[config.mk]
export PLATFORM = ihp-sg13g2
export DESIGN_NAME = alu_sequencer_flat
export DESIGN_NICKNAME = d
export VERILOG_FILES = /design/src/rtl/alu_sequencer_pkg.sv /design/src/rtl/alu_sequencer_if.sv /design/src/rtl/alu_seq_regfile.sv /design/src/rtl/alu_sequencer.sv /design/src/flat_wrapper.sv
export SDC_FILE = /design/constraint.sdc
export NUM_CORES = 1
export LEC_CHECK = 0
export BUFFER_PORTS_ARGS = -buffer_cell sg13g2_buf_2
export CORE_ASPECT_RATIO = 0.9
export CORE_MARGIN = 20
export CORE_UTILIZATION = 55
export CTS_BUF_LIST = sg13g2_buf_8
export CTS_CLUSTER_DIAMETER = 40
export DETAILED_ROUTE_END_ITERATION = 12
export PLACE_DENSITY = 0.79
export SYNTH_ARGS = -nofsm -noshare
export SYNTH_HDL_FRONTEND = slang
export SYNTH_SLANG_ARGS = --single-unit
export TNS_END_PERCENT = 100
[constraint.sdc]
create_clock -name clk -period 6.3 [get_ports clk]
set_input_delay 0.63 -clock clk [delete_from_list [all_inputs] [get_ports clk]]
set_output_delay 0.63 -clock clk [all_outputs]
set_load 0.03 [all_outputs]
[src/rtl/alu_sequencer_pkg.sv]
// Shared constants for the ALU sequencer: widths, instruction classes, ALU op codes,
// flag bit positions and the sequencer state encoding.
package alu_sequencer_pkg;

    localparam int DEFAULT_DATA_WIDTH = 16;
    localparam int DEFAULT_NUM_REGS   = 16;
    localparam int REG_ADDR_W         = 4;

    localparam logic [3:0] CLASS_ALU = 4'b0001;
    localparam logic [3:0] CLASS_IMM = 4'b0010;

    typedef enum logic [3:0] {
        OP_ADD = 4'd0,
        OP_SUB = 4'd1,
        OP_AND = 4'd2,
        OP_OR  = 4'd3,
        OP_XOR = 4'd4,
        OP_NOT = 4'd5,
        OP_SHL = 4'd6,
        OP_SHR = 4'd7,
        OP_MUL = 4'd8
    } alu_op_t;

    localparam int FLAG_Z = 0;
    localparam int FLAG_C = 1;
    localparam int FLAG_N = 2;
    localparam int FLAG_O = 3;

    typedef enum logic [1:0] {
        S_IDLE = 2'd0,
        S_READ = 2'd1,
        S_EXEC = 2'd2,
        S_WB   = 2'd3
    } seq_state_t;

endpackage

[src/rtl/alu_sequencer_if.sv]
// Instruction handshake plus ALU operand/result bus. master = fetch path and ALU,
// slave = sequencer.
interface alu_sequencer_if
    import alu_sequencer_pkg::*;
#(
    parameter int DATA_WIDTH = DEFAULT_DATA_WIDTH
);
    logic                  instr_valid;
    logic                  instr_ready;
    logic [15:0]           instr_op;
    logic [11:0]           instr_addr;
    logic [15:0]           alu_opcode;
    logic [DATA_WIDTH-1:0] alu_a;
    logic [DATA_WIDTH-1:0] alu_b;
    logic [DATA_WIDTH-1:0] alu_c;
    logic [3:0]            alu_flags;

    modport master (
        output instr_valid, instr_op, instr_addr, alu_c, alu_flags,
        input  instr_ready, alu_opcode, alu_a, alu_b
    );

    modport slave (
        input  instr_valid, instr_op, instr_addr, alu_c, alu_flags,
        output instr_ready, alu_opcode, alu_a, alu_b
    );
endinterface

[src/rtl/alu_seq_regfile.sv]
// Register file: two combinational read ports, a debug read port and one
// synchronous write port; asynchronous reset clears every entry.
module alu_seq_regfile #(
    parameter int DATA_WIDTH = 16,
    parameter int NUM_REGS   = 16,
    parameter int ADDR_W     = 4
) (
    input  logic                  clk,
    input  logic                  reset,
    input  logic                  wr_en,
    input  logic [ADDR_W-1:0]     wr_addr,
    input  logic [DATA_WIDTH-1:0] wr_data,
    input  logic [ADDR_W-1:0]     rd_addr_a,
    output logic [DATA_WIDTH-1:0] rd_data_a,
    input  logic [ADDR_W-1:0]     rd_addr_b,
    output logic [DATA_WIDTH-1:0] rd_data_b,
    input  logic [ADDR_W-1:0]     dbg_addr,
    output logic [DATA_WIDTH-1:0] dbg_data
);
    logic [DATA_WIDTH-1:0] rf [NUM_REGS];

    always_ff @(posedge clk or posedge reset) begin
        if (reset) begin
            for (int i = 0; i < NUM_REGS; i++) rf[i] <= '0;
        end else if (wr_en) begin
            rf[wr_addr] <= wr_data;
        end
    end

    assign rd_data_a = rf[rd_addr_a];
    assign rd_data_b = rf[rd_addr_b];
    assign dbg_data  = rf[dbg_addr];
endmodule

[src/rtl/alu_sequencer.sv]
// ALU issue sequencer: IDLE -> READ -> EXEC -> WB, one instruction per four cycles.
// Define ALU_SEQ_IMMEDIATE_EN to execute class 4'b0010 as an immediate ALU op.
//   state  | meaning
//   S_IDLE | ready for an instruction; external register loads allowed
//   S_READ | register operands and opcode towards the ALU
//   S_EXEC | ALU inputs stable; capture result and flags
//   S_WB   | write result/flags for ALU classes; pulse done next cycle
module alu_sequencer
    import alu_sequencer_pkg::*;
#(
    parameter int DATA_WIDTH = DEFAULT_DATA_WIDTH,
    parameter int NUM_REGS   = DEFAULT_NUM_REGS
) (
    input  logic                  clk,
    input  logic                  reset,
    alu_sequencer_if.slave        bus,
    output logic                  done,
    output logic [3:0]            flags,
    input  logic                  ext_wr_en,
    input  logic [REG_ADDR_W-1:0] ext_wr_addr,
    input  logic [DATA_WIDTH-1:0] ext_wr_data,
    input  logic [REG_ADDR_W-1:0] dbg_rd_addr,
    output logic [DATA_WIDTH-1:0] dbg_rd_data
);
    seq_state_t state_q, state_d;

    logic [15:0]           op_q;
    logic [11:0]           addr_q;
    logic [DATA_WIDTH-1:0] result_q;
    logic [3:0]            flags_q;
    logic                  is_imm, does_wb;

    logic                  rf_we;
    logic [REG_ADDR_W-1:0] rf_waddr;
    logic [DATA_WIDTH-1:0] rf_wdata, rd_a, rd_b;

`ifdef ALU_SEQ_IMMEDIATE_EN
    assign is_imm = (op_q[15:12] == CLASS_IMM);
`else
    assign is_imm = 1'b0;
`endif
    assign does_wb = (op_q[15:12] == CLASS_ALU) || is_imm;

    always_ff @(posedge clk or posedge reset) begin
        if (reset) state_q <= S_IDLE;
        else       state_q <= state_d;
    end

    always_comb begin
        state_d         = state_q;
        bus.instr_ready = 1'b0;
        rf_we           = 1'b0;
        rf_waddr        = ext_wr_addr;
        rf_wdata        = ext_wr_data;
        case (state_q)
            S_IDLE: begin
                bus.instr_ready = 1'b1;
                rf_we           = ext_wr_en;
                if (bus.instr_valid) state_d = S_READ;
            end
            S_READ: state_d = S_EXEC;
            S_EXEC: state_d = S_WB;
            S_WB: begin
                state_d = S_IDLE;
                if (does_wb) begin
                    rf_we    = 1'b1;
                    rf_waddr = addr_q[11:8];
                    rf_wdata = result_q;
                end
            end
            default: state_d = S_IDLE;
        endcase
    end

    always_ff @(posedge clk or posedge reset) begin
        if (reset) begin
            op_q           <= '0;
            addr_q         <= '0;
            result_q       <= '0;
            flags_q        <= '0;
            bus.alu_opcode <= '0;
            bus.alu_a      <= '0;
            bus.alu_b      <= '0;
            flags          <= 4'b0001;
            done           <= 1'b0;
        end else begin
            done <= 1'b0;
            case (state_q)
                S_IDLE: begin
                    if (bus.instr_valid) begin
                        op_q   <= bus.instr_op;
                        addr_q <= bus.instr_addr;
                    end
                end
                S_READ: begin
                    // immediate ops reach the ALU as ordinary ALU-class opcodes
                    bus.alu_opcode <= is_imm ? {CLASS_ALU, op_q[11:0]} : op_q;
                    bus.alu_a      <= rd_a;
                    bus.alu_b      <= is_imm ? {{(DATA_WIDTH-4){1'b0}}, addr_q[3:0]} : rd_b;
                end
                S_EXEC: begin
                    result_q <= bus.alu_c;
                    flags_q  <= bus.alu_flags;
                end
                S_WB: begin
                    if (does_wb) flags <= flags_q;
                    done           <= 1'b1;
                    bus.alu_opcode <= '0;
                end
                default: ;
            endcase
        end
    end

    alu_seq_regfile #(
        .DATA_WIDTH (DATA_WIDTH),
        .NUM_REGS   (NUM_REGS),
        .ADDR_W     (REG_ADDR_W)
    ) u_regfile (
        .clk       (clk),
        .reset     (reset),
        .wr_en     (rf_we),
        .wr_addr   (rf_waddr),
        .wr_data   (rf_wdata),
        .rd_addr_a (addr_q[7:4]),
        .rd_data_a (rd_a),
        .rd_addr_b (addr_q[3:0]),
        .rd_data_b (rd_b),
        .dbg_addr  (dbg_rd_addr),
        .dbg_data  (dbg_rd_data)
    );
endmodule

[src/flat_wrapper.sv]
// flat-port wrapper written by rule: the top's interface ports become plain ports
module alu_sequencer_flat import alu_sequencer_pkg::*;
#(
    parameter int DATA_WIDTH = DEFAULT_DATA_WIDTH,
    parameter int NUM_REGS   = DEFAULT_NUM_REGS
)
  (clk, reset, done, flags, ext_wr_en, ext_wr_addr, ext_wr_data, dbg_rd_addr, dbg_rd_data, bus_instr_valid, bus_instr_op, bus_instr_addr, bus_alu_c, bus_alu_flags, bus_instr_ready, bus_alu_opcode, bus_alu_a, bus_alu_b);
  alu_sequencer_if #(.DATA_WIDTH(DATA_WIDTH)) bus_i ();
  input  logic clk;
  input  logic reset;
  output logic done;
  output logic [3:0] flags;
  input  logic ext_wr_en;
  input  logic [REG_ADDR_W-1:0] ext_wr_addr;
  input  logic [DATA_WIDTH-1:0] ext_wr_data;
  input  logic [REG_ADDR_W-1:0] dbg_rd_addr;
  output logic [DATA_WIDTH-1:0] dbg_rd_data;
  input wire logic [$bits(bus_i.instr_valid)-1:0] bus_instr_valid;
  input wire logic [$bits(bus_i.instr_op)-1:0] bus_instr_op;
  input wire logic [$bits(bus_i.instr_addr)-1:0] bus_instr_addr;
  input wire logic [$bits(bus_i.alu_c)-1:0] bus_alu_c;
  input wire logic [$bits(bus_i.alu_flags)-1:0] bus_alu_flags;
  output wire logic [$bits(bus_i.instr_ready)-1:0] bus_instr_ready;
  output wire logic [$bits(bus_i.alu_opcode)-1:0] bus_alu_opcode;
  output wire logic [$bits(bus_i.alu_a)-1:0] bus_alu_a;
  output wire logic [$bits(bus_i.alu_b)-1:0] bus_alu_b;
  assign bus_i.instr_valid = bus_instr_valid;
  assign bus_i.instr_op = bus_instr_op;
  assign bus_i.instr_addr = bus_instr_addr;
  assign bus_i.alu_c = bus_alu_c;
  assign bus_i.alu_flags = bus_alu_flags;
  assign bus_instr_ready = bus_i.instr_ready;
  assign bus_alu_opcode = bus_i.alu_opcode;
  assign bus_alu_a = bus_i.alu_a;
  assign bus_alu_b = bus_i.alu_b;
  alu_sequencer #(.DATA_WIDTH(DATA_WIDTH), .NUM_REGS(NUM_REGS)) u_core (.clk(clk), .reset(reset), .bus(bus_i), .done(done), .flags(flags), .ext_wr_en(ext_wr_en), .ext_wr_addr(ext_wr_addr), .ext_wr_data(ext_wr_data), .dbg_rd_addr(dbg_rd_addr), .dbg_rd_data(dbg_rd_data));
endmodule
==> results.md, run 1 <==
- Routed vias/inst: 7.48
- RR Startpoint: u_core.state_q[0]
- Setup bufs post-CTS: 0
- Hold_buf cts: 0
- Outcome: complete, but fails checks
- Crit path largest cell delay: between 0.4 and 0.5 ns
- Worst-skew pair later-pin latency: 0.34 ns
- Synth warn: 1
- Fmax: 0.293 GHz
- Synthesized flop and latch total: 359
- Total number of vias: 15800
- Layout Utilization: 61.4%
- Total CTS buffers: 80
- Worst r2r dst: u_core.u_regfile.rf[20]
- Starting density of the core: 56.2%
- First DRT Iteration DRCs: 1146
- Antenna violations before repair: 0
- Synth cell count leaders: 384 x mux2_1, 359 x dfrbpq_1, 180 x nand2b_1
- Port Buffers: 145
- Fillers: 3197
- CP arrival: 2.78 ns
- Post-Route WL: 84800 µm
- Area added between synthesis and finish: 9.24%
- DRC viols: 0
- Worst path depth: 8
- Avg Cell Area, Syn: 21.0 µm²
- CTS tree: built
- CTS max path bufs: 3
- Ant diodes: 0
- Cts repair resizes: 0
- # Taps: 0
- Die Wd: 314 µm
- Post-synth net total: 1845
- Slew margin rel.: 66.1%
- Min Tclk post-route: 3.41 ns
- First-pass GRT wire length: around 120000 µm
- WS Path Type: input port to output pin
- Layout Cells excl Fill: ~2100
- Clock sinks: between 300 and 400
- Failing checks: fanout limit
- Seq. cell area: 0.0176 mm²
- Die height: 287 µm
- CP startpoint: dbg_rd_addr[0]
- Die area: 0.0900 mm²
- Synth top area share: between 40% and 50%
- Pins over their fanout limit: 1
- Reg2Reg Depth: 7
- Most used cell, CP: buf_1
- Critical Path RT: 5.67 ns
- GRT Residual Overflow: 0
- Worst Max-Slew Pin Slew: roughly 0.85 ns
- Cell Chain, Critical Path: buf_2 > buf_1 > buf_1 > buf_1 > buf_1 > mux4_1 > mux4_1 > buf_2
- Sequential fraction of the synthesis area: 47.3%
- Top cell family by delay on the critical path: buffers and inverters
- Synth Flop Type: dfrbpq_1
- IO Pins: around 150
- Synth area leaders: dfrbpq_1 47%, mux2_1 19%, mux4_1 10%
- Synthesized area: 0.0372 mm²
- Placed Cells: slightly below 2000
- Final setup TNS: 0 ns
- Hold crit path type: flop to flop
- Cell taking the most area after synthesis: dfrbpq_1
- Synth Instances: 1769
- Crit. End Element: output pin
- Most common cell in the netlist: mux2_1
- Critical Path Sink: dbg_rd_data[11]
- Row count: between 60 and 70
- Core box area: 0.0662 mm²
- Routability congestion estimate from global placement: 0.528
- Clk pin slew, worst setup/hold paths: approximately 0.030 ns
- Slew Limit Fails: 0
- Peak VDD IR: around 0.0055 V
- RSZ-0062 raised after global routing: no
- Final Hold Vio Count: 0
- Max Cap Viol: 0
- PD cells: 253 mW/mm²
- Total power: 10300 µW
- Vias in the first global route: about 16000
- H-tree depth: 4
- Buf/Inv on CP: 6
- Routed WL per cell: 40.3 µm
- First-pass detailed-route iteration total: 5
- Root buffer cell: buf_8
- CP Max Fanout: 8
- Final Cycle Share: 54.2%
- Footprint of the multi-input gates: 0.0172 mm²
- All-Layer GR Usage: around 12%
- Worst clock skew: 0.0140 ns
- Final #Nets: between 2000 and 2500
- Worst R2R Setup Slack: 3.88 ns
- Critical path's slowest cell: buf_1
- Largest net degree at the start of global routing: 17
- Distinct cells, synth: 23
- Startpoint types: input port
- HPWL after detailed placement: 63700 µm
- Static Leak: between 1.5 and 2 µW
- Final ANT Viol Nets: 0
- Share of post-route cells with drive strength above 1: 12.9%
- Setup violators final: 0
-- layout by cell type (no fill, tap or decap) --
cell type    n
nor2b_1     23
a21oi_1     26
o21ai_1    143
nor2_1      51
nand4_1     33
buf_2      145
and2_2       1
buf_8       91
inv_4       12
a221oi_1    10
nor3_2       6
mux4_1      98
nor2_2       1
inv_2       15
a22oi_1     93
buf_1      265
mux2_1     384
nand3_1     68
nand2b_1   180
and2_1       5
nand2_1     66
inv_1       32
dfrbpq_1   359
-- sequential cells by signal, indices dropped and copies added, names as in the netlist --
name	cells
u_core.addr_q	12
u_core.bus.alu_a	16
u_core.bus.alu_b	16
u_core.bus.alu_opcode	16
u_core.done	1
u_core.flags	4
u_core.flags_q	4
u_core.op_q	16
u_core.result_q	16
u_core.state_q	2
u_core.u_regfile.rf	256
-- layout make-up --
| cell class | count | area share [%] |
|---|---|---|
| multi-input cells | 1188 | 42.4 |
| repair buffers | 410 | 7.98 |
| clock buffers | 91 | 5.29 |
| clock inverters | 36 | 0.706 |
| flip-flops and latches | 359 | 43.3 |
| inverters | 23 | 0.313 |
-- metal layers --
metal / global-route usage, % / routed length (µm) / vias to the layer above
Metal2: 27.6 / 39500 / 7603
Metal3: 20.8 / 41100 / 661
Metal1: - / - / 7462
Metal4: 0.220 / 3820 / 24
Metal5: 0.144 / 410 / -
-- through the flow --
stage / worst slack (ns) / hold WS [ns] / cell area, µm²
CTS: 2.93 / 0.301 / 40600
detailed placement: 2.94 / 0.294 / 38200
floorplan: 2.41 / 0.257 / 37200
global placement: 3.00 / 0.267 / 38200
global route: 2.85 / 0.320 / 40600
finish: 2.89 / 0.304 / 40600
-- logic make-up after synthesis --
| group | synth area share, % |
|---|---|
| buffers and inverters | 6.36 |
| flip-flops | 47.3 |
| AND/OR/NAND/NOR | 10.3 |
| AO/OA/AOI/OAI | 7.23 |
| multiplexers | 28.8 |
-- worst min-delay path by stage --
stage	slack [ns]	startpoint	endpoint	cells after the start
after global placement	0.27	u_core.flags_q[0]	u_core.flags[0]	1
after global routing	0.32	u_core.flags[0]	u_core.flags[0]	2
after detailed placement	0.29	u_core.bus.alu_b[0]	u_core.bus.alu_b[0]	2
after CTS	0.30	u_core.op_q[5]	u_core.bus.alu_opcode[5]	2
final	0.30	u_core.op_q[9]	u_core.bus.alu_opcode[9]	2
after floorplan	0.26	u_core.flags_q[0]	u_core.flags[0]	1
-- report_power, final --
group	internal (µW)	switching, µW	total [µW]
clock network	1090	700	1790
logic	1680	1730	3410
registers	4430	642	5070
-- worst register-to-register path, stage delays in order (launching register included) --
cell	delay, ns
dfrbpq_1	0.26
and2_2	0.14
nand4_1	0.29
buf_1	0.31
nor3_2	0.19
a22oi_1	0.53
buf_1	0.37
mux2_1	0.20
Power figures use the tool's default switching activity.
==> run 2: changes to the inputs <==
- PLACE_DENSITY: 0.79 -> 0.76
- clock period: 6.3 -> 3.3 ns (I/O delays scaled with it)
==> run 2 against run 1 <==
  * The run still ends with fanout limit unresolved
  * Count of clock-buffer cells in the layout decreased by 3
  * Non-clock buffer count rose by 7
  * Final cell count about the same
  * Power increased by 90%
  * Routed wire length increased by 1.3%
  * Critical endpoint is now dbg_rd_data[12]
  * Largest cell class unchanged
  * Highest routed layer unchanged
==> results.md, run 2 (synthesized netlist as in run 1, its figures left out) <==
- Final #Nets: about 2100
- CP Max Fanout: 8
- Final setup TNS: 0 ns
- Fmax: 0.450 GHz
- Most frequent cells in the layout: 384 x mux2_1, 359 x dfrbpq_1, 268 x buf_1, 180 x nand2b_1, 149 x buf_2
- Worst clock skew: 0.0124 ns
- Reg power frac: 49.6%
- Die height: 287 µm
- Minimum hold slack: about 0.18 ns
- Routed WL per cell: approximately 40 µm
- Vias in the first global route: 15700
- Crit path largest cell delay: 0.39 ns
- Routed vias/inst: ~7.5
- Clk pin slew, worst setup/hold paths: 0.03 ns
- Sw frac: 30.1%
- Commonest non-fill, non-tap cell in the layout: mux2_1
- H-tree depth: 4
- Clock sinks: 359
- Clock power share: 17.2%
- DRC viols: 0
- Min Tclk post-route: 2.22 ns
- First-pass detailed-route iteration total: 5
- Worst Max-Slew Pin Slew: 0.760 ns
- Top cell family by delay on the critical path: buffers and inverters
- Pins over their fanout limit: 1
- Starting density of the core: between 50 and 60%
- Hold_buf cts: 0
- Die area: around 0.090 mm²
- Failing checks: fanout limit
- Post-Route WL: 86000 µm
- Final Cycle Share: 67.3%
- Worst-skew pair later-pin latency: roughly 0.34 ns
- First DRT Iteration DRCs: roughly 1000
- Cts repair resizes: 0
- PD cells: 482 mW/mm²
- CTS max path bufs: 3
- All-Layer GR Usage: between 10% and 20%
- Share of post-route cells with drive strength above 1: about an eighth
- Final ANT Viol Nets: 0
- CP arrival: roughly 1.9 ns
- Ant diodes: 0
- Setup violators final: 0
- P_sw: ~5900 µW
- Startpoint types: input port
- Total number of vias: 15800
- Critical Path RT: 2.97 ns
- Crit. End Element: output pin
- Largest net degree at the start of global routing: 17
- CTS tree: built
- Area added between synthesis and finish: 9.20%
- Outcome: complete, but fails checks
- Setup WS post-layout: 1.08 ns
- Hold crit path type: input port to flop
- Die Wd: 314 µm
- Max Cap Viol: 0
- Placed Cells: around 2000
- Layout Cells excl Fill: 2109
- # Taps: 0
- Cell Chain, Critical Path: buf_2 > buf_1 > buf_1 > mux4_1 > mux4_1 > buf_2
- Slew margin rel.: 69.7%
- Number of flip-flops under the largest register name: ~260
- Port Buffers: between 100 and 150
- Largest Register: u_core.u_regfile.rf
- Peak VDD IR: around 0.0066 V
- WS Path Type: input port to output pin
- Gate power share: 33.2%
- Slew Limit Fails: 0
- Critical path's slowest cell: buf_1
- Final Hold Vio Count: 0
- Antenna violations before repair: 0
- Buf/Inv on CP: 4
- Row count: 64
- HPWL after detailed placement: 64400 µm
- P_int: 13700 µW
- RSZ-0062 raised after global routing: no
- Dpl ws: 1.07 ns
- Setup bufs post-CTS: 0
- IO Pins: 146
- Core box area: roughly 0.066 mm²
- Total CTS buffers: 81
- GRT Residual Overflow: 0
- First-pass GRT wire length: 125000 µm
- Routability congestion estimate from global placement: 0.533
- Root buffer cell: buf_8
- Static Leak: 1.89 µW
==> run 2: per-stage QoR <==
stage / total power [µW] / utilization, % / area, µm²
after floorplan: 14200 / - / 37200
after global placement: 15800 / 57.8 / 38200
after detailed placement: 16100 / 57.8 / 38200
after CTS: 19400 / 61.3 / 40600
after global routing: 20300 / 61.3 / 40600
final: 19600 / 61.3 / 40600
==> run 2: layout make-up <==
class,instances,area (µm²)
inverters,23,131
clock buffers,88,2080
clock inverters,34,279
flip-flops and latches,359,17600
repair buffers,417,3300
fillers,3179,25600
multi-input cells,1188,17200
==> run 2: final timing paths <==
check                                  start                  endpoint  slack, ns  depth (start not counted)
max in group asynchronous              reset   u_core.u_regfile.rf[64]       2.05                          6
min in group asynchronous              reset  u_core.u_regfile.rf[176]       0.37                          3
min reg2reg                u_core.flags_q[0]           u_core.flags[0]       0.28                          1
max reg2reg                u_core.state_q[1]  u_core.u_regfile.rf[143]       1.19                          7
min                            bus_alu_c[13]       u_core.result_q[13]       0.18                          2
max                           dbg_rd_addr[0]           dbg_rd_data[12]       1.08                          6
==> run 2: power by group through the flow <==
stage,combinational (µW),sequential (µW),clock [µW]
6_report,6490,9710,3360
5_1_grt,6930,9850,3520
4_1_cts,6390,9670,3350
3_5_place_dp,6340,9720,0
3_3_place_gp,6180,9660,0
2_1_floorplan,4760,9400,0
==> run 2: layer usage <==
| layer | vias to the layer above | wire length (µm) | global-route usage, % |
|---|---|---|---|
| Metal3 | 670 | 41400 | 20.9 |
| Metal2 | 7664 | 39800 | 27.6 |
| Metal4 | 24 | 4440 | 0.511 |
| Metal1 | 7462 | - | - |
| Metal5 | - | 365 | 0.148 |
==> run 3: changes to the inputs <==
- clock period: 3.3 -> 2.1 ns (I/O delays scaled with it)
==> run 3 against run 2 <==
  * The run still ends with fanout limit unresolved
  * Hold slack got worse by 0.13 ns
  * Die area unchanged
  * Core utilization increased by 1.7 points
  * Non-clock buffer count up 30
  * Via count is 0.63% lower
  * Count of clock-buffer cells in the layout increased by 25
  * Sequential power increased by 58%
  * First-iteration DRC count up 25%
  * Cell area rose by 2.7%
  * Combinational power rose by 60%
  * Critical path type is now flop to flop
  * Critical endpoint is now u_core.u_regfile.rf[96]
  * Largest cell class unchanged
  * Largest power group unchanged
==> results.md, run 3 (synthesized netlist as in run 1, its figures left out) <==
- Clk pin slew, worst setup/hold paths: roughly 0.030 ns
- # Taps: 0
- Routed WL per cell: 40.4 µm
- Top cell family by delay on the critical path: buffers and inverters
- Final #Nets: between 2000 and 2500
- Routed Metal3 length: 42000 µm
- Commonest non-fill, non-tap cell in the layout: mux2_1
- Starting density of the core: 56.2%
- Startpoint types: flop
- Layout Cells excl Fill: 2162
- Worst-skew pair later-pin latency: 0.34 ns
- Max Cap Viol: 0
- WL Metal2: between 40000 and 50000 µm
- Area added between synthesis and finish: 12.2%
- Root buffer cell: buf_8
- Slew Limit Fails: 0
- IO Pins: 146
- Vias in the first global route: 15900
- Fmax: 0.545 GHz
- Cell Chain, Critical Path: and2_2 > nand4_1 > buf_4 > buf_2 > buf_1 > mux2_1 > buf_1 > mux2_1
- Hold crit path type: input port to flop
- RSZ-0062 raised after global routing: no
- First-pass detailed-route iteration total: 5
- Die height: 287 µm
- Placed Cells: 2013
- Layout Cell Area excl Fill: 0.0417 mm²
- PD cells: between 700 and 800 mW/mm²
- Failing checks: fanout limit
- Layout Utilization: 63.0%
- Share of post-route cells with drive strength above 1: 16.0%
- GRT Residual Overflow: 0
- Fillers: 3114
- Outcome: complete, but fails checks
- Slew margin rel.: around three quarters
- Final Cycle Share: 87.4%
- Total CTS buffers: 85
- Largest net degree at the start of global routing: 17
- Final setup TNS: 0 ns
- Setup violators final: 0
- Footprint of the multi-input gates: between 0.015 and 0.02 mm²
- Antenna violations before repair: 0
- DRC viols: 0
- Largest Register: u_core.u_regfile.rf
- HPWL after detailed placement: 65200 µm
- Area after DPL: approximately 0.039 mm²
- CTS tree: built
- Hold_buf cts: 0
- H-tree depth: 4
- WS Path Type: flop to flop
- Clock sinks: about 360
- Min Tclk post-route: 1.83 ns
- Final ANT Viol Nets: 0
- Routed vias/inst: 7.27
- Worst Max-Slew Pin Slew: 0.612 ns
- First-pass GRT wire length: 128000 µm
- Critical path's slowest cell: buf_1
- Port Buffers: ~150
- Worst clock skew: 0.0117 ns
- CP Max Fanout: 8
- Buf/Inv on CP: 4
- Seq. cell area: 0.0176 mm²
- CP arrival: slightly above 2 ns
- Post-Route WL: 87400 µm
- Static Leak: roughly 1.8 µW
- Number of flip-flops under the largest register name: 256
- Row count: 64
- First DRT Iteration DRCs: 1297
- Most frequent cells in the layout: 384 x mux2_1, 359 x dfrbpq_1, 247 x buf_1, 183 x buf_2, 180 x nand2b_1
- Ant diodes: 0
- Crit path largest cell delay: 0.32 ns
- Pins over their fanout limit: 1
- Peak VDD IR: ~0.014 V
- Final Hold Vio Count: 0
- CTS max path bufs: 3
- WL Metal4: 4490 µm
- Core box area: 0.0662 mm²
- Highest routed layer: Metal5
- All-Layer GR Usage: 12.5%
- Die Wd: between 300 and 400 µm
- Routability congestion estimate from global placement: 0.542
- Cts repair resizes: 0
- Critical Path RT: 2.32 ns
- Total number of vias: roughly 16000
- Die area: about 0.090 mm²
- Crit. End Element: flop
==> run 3: cell types whose count changed in the layout (fill, tap and decap cells not counted), sizes merged <==
cell and change:
buf +55, inv -2
==> run 3: path summary, 6_finish.rpt <==
path                                    from                         to  slack, ns  cells past startpoint
max                        u_core.state_q[0]    u_core.u_regfile.rf[96]       0.27                      8
min                          bus_instr_valid          u_core.state_q[0]       0.05                      3
max reg2reg                u_core.state_q[0]    u_core.u_regfile.rf[96]       0.27                      8
min reg2reg                  u_core.op_q[11]  u_core.bus.alu_opcode[11]       0.30                      2
max in group asynchronous              reset   u_core.u_regfile.rf[194]       1.23                      5
min in group asynchronous              reset           u_core.addr_q[9]       0.28                      3
==> run 3: timing repair <==
item                                   in CTS  in global routing
endpoints found under the hold margin       0                  0
setup buffers                               0                  4
setup endpoints to repair                   0                 78
==> run 3: layout make-up <==
| cell class | count | area share (%) |
|---|---|---|
| clock buffer | 113 | 6.39 |
| clock inverter | 32 | 0.705 |
| inverter | 23 | 0.313 |
| multi-input combinational | 1188 | 41.3 |
| sequential | 359 | 42.2 |
| timing repair buffer | 447 | 9.13 |
==> run 3: layer usage <==
layer / track usage [%] / up-vias
Metal5: 0.0608 / -
Metal4: 0.592 / 26
Metal3: 21.5 / 680
Metal2: 28.5 / 7466
Metal1: - / 7549
==> run 3: stage by stage <==
| stage | setup slack [ns] | hold WS (ns) | total power (µW) |
|---|---|---|---|
| after floorplan | 0.126 | 0.257 | 22300 |
| after global placement | 0.0728 | 0.273 | 25100 |
| after detailed placement | 0.0277 | 0.295 | 25500 |
| after CTS | 0.00755 | 0.0225 | 31800 |
| after global routing | 0.161 | 0.0116 | 33200 |
| final | 0.265 | 0.0520 | 32000 |
==> run 3: worst min-delay path, cell delays in order <==
cell and delay [ns]:
buf_2 0.06, nor2_1 0.05, nor2_1 0.03
==> run 3: power breakdown <==
part | internal (µW) | switching, µW | total, µW
sequential | 13300 | 1970 | 15300
clock | 4050 | 2280 | 6330
combinational | 5210 | 5200 | 10400
total | 22500 | 9450 | 32000
